## config.mk

```make
export PLATFORM = ihp-sg13g2
export DESIGN_NAME = mem_dma_flat
export DESIGN_NICKNAME = d
export VERILOG_FILES = /design/src/rtl/mem_dma_if.sv /design/src/rtl/mem_dma.sv /design/src/flat_wrapper.sv
export SDC_FILE = /design/constraint.sdc
export NUM_CORES = 1
export LEC_CHECK = 0
export BUFFER_PORTS_ARGS = -buffer_cell sg13g2_buf_2
export CAP_MARGIN = 40
export CORE_ASPECT_RATIO = 0.6
export CORE_MARGIN = 20
export CORE_UTILIZATION = 30
export DETAILED_ROUTE_END_ITERATION = 8
export PLACE_DENSITY = 0.58
export SYNTH_ARGS = -nofsm -noshare
export SYNTH_HDL_FRONTEND = slang
export SYNTH_SLANG_ARGS = --single-unit
```

## constraint.sdc

```tcl
create_clock -name clk -period 1.7 [get_ports clk]
set_clock_uncertainty 0.2 [all_clocks]
set_input_delay 0.085 -clock clk [delete_from_list [all_inputs] [get_ports clk]]
set_output_delay 0.085 -clock clk [all_outputs]
set_load 0.02 [all_outputs]
```

## src/rtl/mem_dma_if.sv

```systemverilog
// Bundles the copy-engine request, status and memory-bus signals.
// master: requester plus memory side (drives start/config and mem_rdata); slave: the DMA engine.
interface mem_dma_if #(
  parameter int AW = 8,
  parameter int DW = 8,
  parameter int LW = AW + 1
);
  logic          start;
  logic [AW-1:0] src;
  logic [AW-1:0] dst;
  logic [LW-1:0] len;
  logic          fill;
  logic [DW-1:0] fill_val;
  logic          busy;
  logic          done;
  logic [AW-1:0] mem_addr;
  logic [DW-1:0] mem_wdata;
  logic          mem_write;
  logic [DW-1:0] mem_rdata;

  modport master (
    output start, src, dst, len, fill, fill_val, mem_rdata,
    input  busy, done, mem_addr, mem_wdata, mem_write
  );

  modport slave (
    input  start, src, dst, len, fill, fill_val, mem_rdata,
    output busy, done, mem_addr, mem_wdata, mem_write
  );
endinterface

```

## src/rtl/mem_dma.sv

```systemverilog
// Single-channel byte copy engine driving a single-port memory (READ cycle then WRITE cycle per byte).
// Optional fill mode (write fill_val, no reads) is compiled in when MEM_DMA_FILL_EN is defined.
module mem_dma #(
  parameter int AW = 8,
  parameter int DW = 8,
  parameter int LW = AW + 1
) (
  input  logic        clk,
  input  logic        rst_n,
  mem_dma_if.slave    bus
);

  typedef enum logic [1:0] {IDLE, READ, WRITE, DONE} state_e;

  state_e        state_q, state_d;
  logic [AW-1:0] src_q, src_d, dst_q, dst_d;
  logic [LW-1:0] len_q, len_d, idx_q, idx_d, idx_inc;
  logic [DW-1:0] data_q, data_d;
  logic          fill_q, fill_d;
  logic [DW-1:0] fill_val_q, fill_val_d;
  logic          fill_start;
  logic [DW-1:0] fill_val_in;
  logic [AW-1:0] mem_addr;
  logic [DW-1:0] mem_wdata;
  logic          mem_write;

`ifdef MEM_DMA_FILL_EN
  assign fill_start  = bus.fill;
  assign fill_val_in = bus.fill_val;
`else
  // Fill ports stay on the interface in every build but carry no meaning here.
  logic unused_fill;
  assign fill_start  = 1'b0;
  assign fill_val_in = '0;
  assign unused_fill = ^{bus.fill, bus.fill_val};
`endif

  assign idx_inc = idx_q + LW'(1);

  always_ff @(posedge clk or negedge rst_n) begin
    if (!rst_n) begin
      state_q    <= IDLE;
      src_q      <= '0;
      dst_q      <= '0;
      len_q      <= '0;
      idx_q      <= '0;
      data_q     <= '0;
      fill_q     <= 1'b0;
      fill_val_q <= '0;
    end else begin
      state_q    <= state_d;
      src_q      <= src_d;
      dst_q      <= dst_d;
      len_q      <= len_d;
      idx_q      <= idx_d;
      data_q     <= data_d;
      fill_q     <= fill_d;
      fill_val_q <= fill_val_d;
    end
  end

  always_comb begin
    state_d    = state_q;
    src_d      = src_q;
    dst_d      = dst_q;
    len_d      = len_q;
    idx_d      = idx_q;
    data_d     = data_q;
    fill_d     = fill_q;
    fill_val_d = fill_val_q;
    case (state_q)
      IDLE: begin
        if (bus.start) begin
          src_d      = bus.src;
          dst_d      = bus.dst;
          len_d      = bus.len;
          idx_d      = '0;
          fill_d     = fill_start;
          fill_val_d = fill_val_in;
          if (bus.len == '0)   state_d = DONE;
          else if (fill_start) state_d = WRITE;
          else                 state_d = READ;
        end
      end
      READ: begin
        data_d  = bus.mem_rdata;
        state_d = WRITE;
      end
      WRITE: begin
        idx_d = idx_inc;
        // Compare at full LW width so a 2**AW-byte transfer terminates.
        if (idx_inc == len_q) state_d = DONE;
        else if (fill_q)      state_d = WRITE;
        else                  state_d = READ;
      end
      DONE:    state_d = IDLE;
      default: state_d = IDLE;
    endcase
  end

  // Memory-side outputs decode purely from registered state; addresses wrap mod 2**AW.
  always_comb begin
    mem_addr  = '0;
    mem_wdata = '0;
    mem_write = 1'b0;
    case (state_q)
      READ:  mem_addr = src_q + idx_q[AW-1:0];
      WRITE: begin
        mem_addr  = dst_q + idx_q[AW-1:0];
        mem_wdata = fill_q ? fill_val_q : data_q;
        mem_write = 1'b1;
      end
      default: ;
    endcase
  end

  assign bus.busy      = (state_q != IDLE);
  assign bus.done      = (state_q == DONE);
  assign bus.mem_addr  = mem_addr;
  assign bus.mem_wdata = mem_wdata;
  assign bus.mem_write = mem_write;

endmodule

```

## src/flat_wrapper.sv

```systemverilog
// flat-port wrapper written by rule: the top's interface ports become plain ports
module mem_dma_flat 
#(
  parameter int AW = 8,
  parameter int DW = 8,
  parameter int LW = AW + 1
)
  (clk, rst_n, bus_start, bus_src, bus_dst, bus_len, bus_fill, bus_fill_val, bus_mem_rdata, bus_busy, bus_done, bus_mem_addr, bus_mem_wdata, bus_mem_write);
  mem_dma_if #(.AW(AW), .DW(DW), .LW(LW)) bus_i ();
  input  logic clk;
  input  logic rst_n;
  input wire logic [$bits(bus_i.start)-1:0] bus_start;
  input wire logic [$bits(bus_i.src)-1:0] bus_src;
  input wire logic [$bits(bus_i.dst)-1:0] bus_dst;
  input wire logic [$bits(bus_i.len)-1:0] bus_len;
  input wire logic [$bits(bus_i.fill)-1:0] bus_fill;
  input wire logic [$bits(bus_i.fill_val)-1:0] bus_fill_val;
  input wire logic [$bits(bus_i.mem_rdata)-1:0] bus_mem_rdata;
  output wire logic [$bits(bus_i.busy)-1:0] bus_busy;
  output wire logic [$bits(bus_i.done)-1:0] bus_done;
  output wire logic [$bits(bus_i.mem_addr)-1:0] bus_mem_addr;
  output wire logic [$bits(bus_i.mem_wdata)-1:0] bus_mem_wdata;
  output wire logic [$bits(bus_i.mem_write)-1:0] bus_mem_write;
  assign bus_i.start = bus_start;
  assign bus_i.src = bus_src;
  assign bus_i.dst = bus_dst;
  assign bus_i.len = bus_len;
  assign bus_i.fill = bus_fill;
  assign bus_i.fill_val = bus_fill_val;
  assign bus_i.mem_rdata = bus_mem_rdata;
  assign bus_busy = bus_i.busy;
  assign bus_done = bus_i.done;
  assign bus_mem_addr = bus_i.mem_addr;
  assign bus_mem_wdata = bus_i.mem_wdata;
  assign bus_mem_write = bus_i.mem_write;
  mem_dma #(.AW(AW), .DW(DW), .LW(LW)) u_core (.clk(clk), .rst_n(rst_n), .bus(bus_i));
endmodule
```

# == Yosys cells after proc, flatten, opt, wreduce, memory -nomap -nowiden ==
# Cells that the tools add are included.
# classes
n_reduce_logical,6
n_eq_ne,5
muxes,9
addsub,3
# op_table
operator,count
9-bit one-hot mux with 2 select lines,1
8-bit adder,2
8-bit one-hot mux with 2 select lines,1
9-bit by 1-bit adder with 9-bit output (second input constant),1
9-bit == test,1
9-bit zero test,1
9-bit 2-to-1 mux,1
8-bit 2-to-1 mux,1
2-bit one-hot mux with 4 select lines,1
2-bit 2-to-1 mux,3
2-bit == test (second input constant),2
2-bit AND reduction,2
2-bit nonzero test,2
2-bit by 1-bit == test with 1-bit output (second input constant),1
2-bit zero test,1
2-bit inequality test (second input constant),1
1-bit 2-to-1 mux,1
# totals
word_cells,29
reg_bits,44
inputBits,45
output_inout_bits,19

# == Logic depth before layout (Yosys ltp) ==
# logic_depth
depth_word,4
mapped_depth,9
mapped_depth_nobuf,8

# == Worst setup path after synthesis ==
# Ideal clock, no wire load.
# synth_path
path_type,register to output
start,register u_core.state_q[0]
end,output bus_mem_addr[7]
t_arrival_ns,1.451
stages_incl_launch_ff,10
path_buffers,1
required_time_ns,1.415
setup_slack_ns,-0.036
path_cell_list,dfrbpq_1 nand2b_2 inv_4 buf_16 mux2_2 a221oi_1 a221oi_1 a21o_1 a221oi_1 mux2_1
# synth_between
elab_chain_len,2
word_cells_on_any_way,3
cone_classes,eq/ne: 2; mux: 1
# synth_rtl
item,line_no,rtl
from (decl),mem_dma.sv:15,"state_e state_q, state_d;"
from (signal assigned),mem_dma.sv:51,state_q <= state_d;
2-bit == test / 2-bit by 1-bit == test with 1-bit output (equally long branches),mem_dma.sv:106,case (state_q)
8-bit one-hot mux with 2 select lines (*),mem_dma.sv:106,
to (decl),flat_wrapper.sv:21,output wire logic [$bits(bus_i.mem_addr)-1:0] bus_mem_addr;
# Every way passes the cells marked *; elsewhere a longest branch is shown, timed or not.

# == Worst setup path in the final report ==
# Same ends and word-level chain as after synthesis.

==> results <==
- The endpoint class of the critical path is an output port.
- The pre-CTS setup slack is -110 ps.
- The number of failing hold endpoints at the final stage was 0.
- The via count of the first global-routing pass was 2436.
- The non-filler instance count after layout is 405.
- The worst min-delay path category is input port to register.
- Cell internal power was estimated by the tool at 0.00340 W.
- By startpoint and endpoint, the worst setup path is classified as register to output port.
- The total routing usage reported by global routing is 4.85%.
- Traced cell by cell, the critical path runs through nand2b_2 -> inv_4 -> mux2_1 -> a221oi_1 -> a221oi_1 -> a21o_1 -> a221oi_1 -> mux2_2 -> buf_8.
- For the finished layout, the period the worst path requires is 1950 ps.
- Dividing the detail-routed via count by the number of cells gives 5.43.
- The number of placed cells counting well taps is 354.
- The run finished, with violations left.
- Hold is met by 32.0 ps.
- The vias after detailed routing is 2198.
- For this run the aggregate overflow at the end of global routing stands at 0.
- The count of cell types in the netlist is 32.
- The switching share of power is 27.7%.
- The total of max-cap violations is 0.
- The worst-skew pair later-pin latency is 170 ps.
- The wire length of the first global-routing pass is 15100 um.
- Dividing the detail-routed wire length by the instance count gives 24.3 um.
- The total number of tap cells is 0.
- From synthesis to final layout, the design area changed by 34.2%.
- The arrival time reported for the critical path endpoint is 1660 ps.
- The clock power share is 14.0%.
- The root buffer cell chosen for the clock tree is sg13g2_buf_8.
- Yosys attributes the largest share of cell area to sg13g2_dfrbpq_1 (46%), sg13g2_mux2_1 (17%), sg13g2_xnor2_1 (4.9%).
- Of the available clock period, the critical path in the final layout requires 114%.
- The final count of pins violating max slew came to 0.
- The count of clock tree sinks is 44.
- The area of all sequential standard cells is 2160 sq um.
- Counting the buffers created by CTS gives 9.
- The total area inside the core boundary comes to 14600 sq um.
- The number of max-fanout violations in the final report is 0.
- The leakage power is 563 nW.
- The number of I/O pins is 64.
- The critical path starts at u_core.state_q[0]$_DFFE_PN0P_.
- The number of fillers in the final layout is 894.
- The critical path startpoint category is a register.
- The number of antenna violations at the first check in global routing was 0.
- The maximum level of the CTS H-tree is 3.
- The Metal3 usage is 10.1%.
- The largest total area in the synthesized netlist belongs to sg13g2_dfrbpq_1.
- After synthesis, flip-flops and latches occupy 45.9% of the total area.
- The number of iterations in the first detailed-routing pass is 4.
- At the pin with the least slew margin, the transition time is 339 ps.
- The total of flip-flops plus latches after synthesis is 44.
- The analysis attributes to net switching a power of 0.00130 W.
- The floorplan step defined a die boundary enclosing 27600 sq um.
- The slowest cell on the critical path is sg13g2_mux2_2.
- The placement row count is 24.
- The hold path startpoint is bus_start.
- The total wirelength of the detailed-routed design is 9850 um.
- The number of nets in the synthesized netlist is 306.
- The floorplan step set the die height to 137 um.
- The die width is 201 um.
- The checks that failed: setup timing.
- Global routing consumed, on the Metal2 layer, 9.16% of the routing resources.
- The post-route netlist has 23.0% of its cells at a drive strength greater than 1.
- Detailed placement finished with a half-perimeter wire length of 7900 um.
- The final design area excluding fillers is 6300 sq um.
- Once placement finished, the instance area stood at 5410 sq um.
- In the routed design, unresolved DRC markers number 0.
- Setup repair after global routing could not meet its margin everywhere.
- The average cell area after synthesis is 18.0 sq um.
- Across all setup checks in the final design, the least slack found is -246 ps.
- Static timing analysis puts the maximum clock frequency at 514 MHz.
- For this block, the initial DRC count from the detailed router was 30.
- Sequential cells burn 46.6% of the power.
- The count of warnings emitted by yosys is 1.
- For this design the ratio of total power to cell area is 746 nW/um^2.
- Entering global routing, the biggest net connects 9 pins.
- Routability-driven placement finished with a final weighted congestion of 0.519.
- In this run the remaining antenna-violating nets after routing total 0.
- Of all nets on the critical path, the largest fanout is 6.
- In this run the cell area of the synthesized design comes to 4690 sq um.
- TritonCTS built the clock tree.
- Combinational cells account for 39.4% of the total power.
- The worst pin sits at a relative slew slack of 86.5%.
- The number of instances in the synthesized netlist is 261.
- Setup violations remaining at the end of the flow were counted as 4.
- In the final layout, the multi-input gates occupy 2330 sq um.
- During placement, the flow inserted port buffers numbering 54.
- The required time of the worst setup path is 1410 ps.
- The most frequent cell on the critical path is sg13g2_a221oi_1.
- Global routing used 0% of the available Metal4 tracks.
- In this run the critical register-to-register path is launched from u_core.idx_q[0]$_DFFE_PN0P_.
- The initial utilization of the core area, before any placement, comes to 32.1%.
- VDD sags by at most 7.72 mV.
- The largest single stage delay on the critical path is 220 ps.
- The number of antenna diodes in the final layout is 0.
- The net count of the finished layout is 448.
- The busiest layer in global routing is Metal3.
- Counting along the longest clock path gives a buffer depth of 2.
- Overall power consumption after layout is estimated at 0.00470 W.
- The clock-pin slew of the registers on the worst-case setup and hold paths is 30 ps.
- The area share of the largest cell type after synthesis is 45.9%.
## kinds of logic after synthesis
family	after synthesis	share of synthesized area, %
compound gates	38	8.19
xor+xnor	24	7.42
buf+inv	26	4.99
flops	44	45.9
mux	46	17.9
simple gates	83	15.6
## final cells by class
| class | count | share of cell area (%) |
|---|---|---|
| inverters | 12 | 1.12 |
| multi-input cells | 191 | 37.0 |
| repair buffers | 145 | 23.9 |
| clock inverters | 4 | 0.346 |
| flip-flops and latches | 44 | 34.3 |
| clock buffers | 9 | 3.37 |
## worst paths after layout
kind / cells past startpoint / slack (ps) / end
setup / recovery: 9 / -250 / bus_mem_addr[7]
hold / removal: 4 / 30 / u_core.state_q[1]$_DFFE_PN0P_
setup reg to reg: 9 / 110 / u_core.state_q[1]$_DFFE_PN0P_
hold reg to reg: 1 / 110 / u_core.data_q[3]$_DFFE_PN0P_
max in group asynchronous: 4 / 520 / u_core.dst_q[5]$_DFFE_PN0P_
min in group asynchronous: 2 / 290 / u_core.dst_q[7]$_DFFE_PN0P_
## layout by cell type (no fill, tap or decap), drive strengths merged, types with 5 or more instances in the layout
master and instances:
dlygate4sd3 34, dfrbpq 44, nand3 6, xor2 8, a21oi 5, nand2 17
inv 16, mux2 46, xnor2 16, nor2b 5, and2 15, nor2 19
o21ai 23, buf 120
## per-stage QoR
| stage | setup TNS (ps) | util (%) |
|---|---|---|
| finish | -671 | 43.1 |
| global placement | -159 | 37.0 |
| CTS | -841 | 42.7 |
| detailed placement | -233 | 37.0 |
| floorplan | -34.4 | - |
| global route | -1130 | 43.1 |
## timing repair
item                                   in CTS  in global routing
resized for setup                           6                 14
pin swaps                                   8                 10
cloned                                      0                  0
setup endpoints to repair                  11                 13
setup buffers                               3                  2
endpoints found under the hold margin      37                  0
hold buffers                               34                  0
## state kept, by name, indices dropped and copies added, names as in the netlist
register,count
u_core.data_q,8
u_core.dst_q,8
u_core.idx_q,9
u_core.len_q,9
u_core.src_q,8
u_core.state_q,2
## worst max-delay path, delay by kind of cell, from the launching register on
kind | cells | cell delay (ps)
AO/OA/AOI/OAI | 4 | 650
buffers and inverters | 2 | 140
flip-flops | 1 | 170
multiplexers | 2 | 410
AND/OR/NAND/NOR | 1 | 120
## layer usage
layer / routed length, um / share of wire (%)
Metal2: 4340 / 44
Metal3: 5460 / 55
Metal4: 45 / 0.46
Metal5: 0 / 0
## Yosys cell counts
| library cell | n |
|---|---|
| sg13g2_or2_2 | 2 |
| sg13g2_nor3_1 | 4 |
| sg13g2_and2_1 | 15 |
| sg13g2_buf_1 | 11 |
| sg13g2_or2_1 | 1 |
| sg13g2_mux2_2 | 2 |
| sg13g2_nand2_1 | 17 |
| sg13g2_and4_1 | 2 |
| sg13g2_nand2b_1 | 2 |
| sg13g2_a21oi_1 | 5 |
| sg13g2_inv_4 | 1 |
| sg13g2_nand2b_2 | 1 |
| sg13g2_and3_2 | 1 |
| sg13g2_nor2_1 | 19 |
| sg13g2_dfrbpq_1 | 44 |
| sg13g2_buf_16 | 1 |
| sg13g2_nand4_1 | 1 |
| sg13g2_nor2b_1 | 5 |
| sg13g2_xnor2_1 | 16 |
| sg13g2_nand3b_1 | 3 |
| sg13g2_a22oi_1 | 2 |
| sg13g2_buf_4 | 1 |
| sg13g2_mux2_1 | 44 |
| sg13g2_inv_1 | 11 |
| sg13g2_xor2_1 | 8 |
| sg13g2_and3_1 | 1 |
| sg13g2_nor4_1 | 3 |
| sg13g2_nand3_1 | 6 |
| sg13g2_buf_8 | 1 |
| sg13g2_a21o_1 | 4 |
| sg13g2_a221oi_1 | 4 |
| sg13g2_o21ai_1 | 23 |
## power groups by stage
| stage | combinational [W] | clock, W | sequential (W) |
|---|---|---|---|
| after global routing | 0.00203 | 0.000703 | 0.00224 |
| after detailed placement | 0.00174 | 0 | 0.00221 |
| after floorplan | 0.00125 | 0 | 0.00214 |
| after CTS | 0.00183 | 0.000671 | 0.00220 |
| final | 0.00185 | 0.000659 | 0.00219 |
| after global placement | 0.00172 | 0 | 0.00221 |
Note: power is estimated with default switching activity, not from simulation.
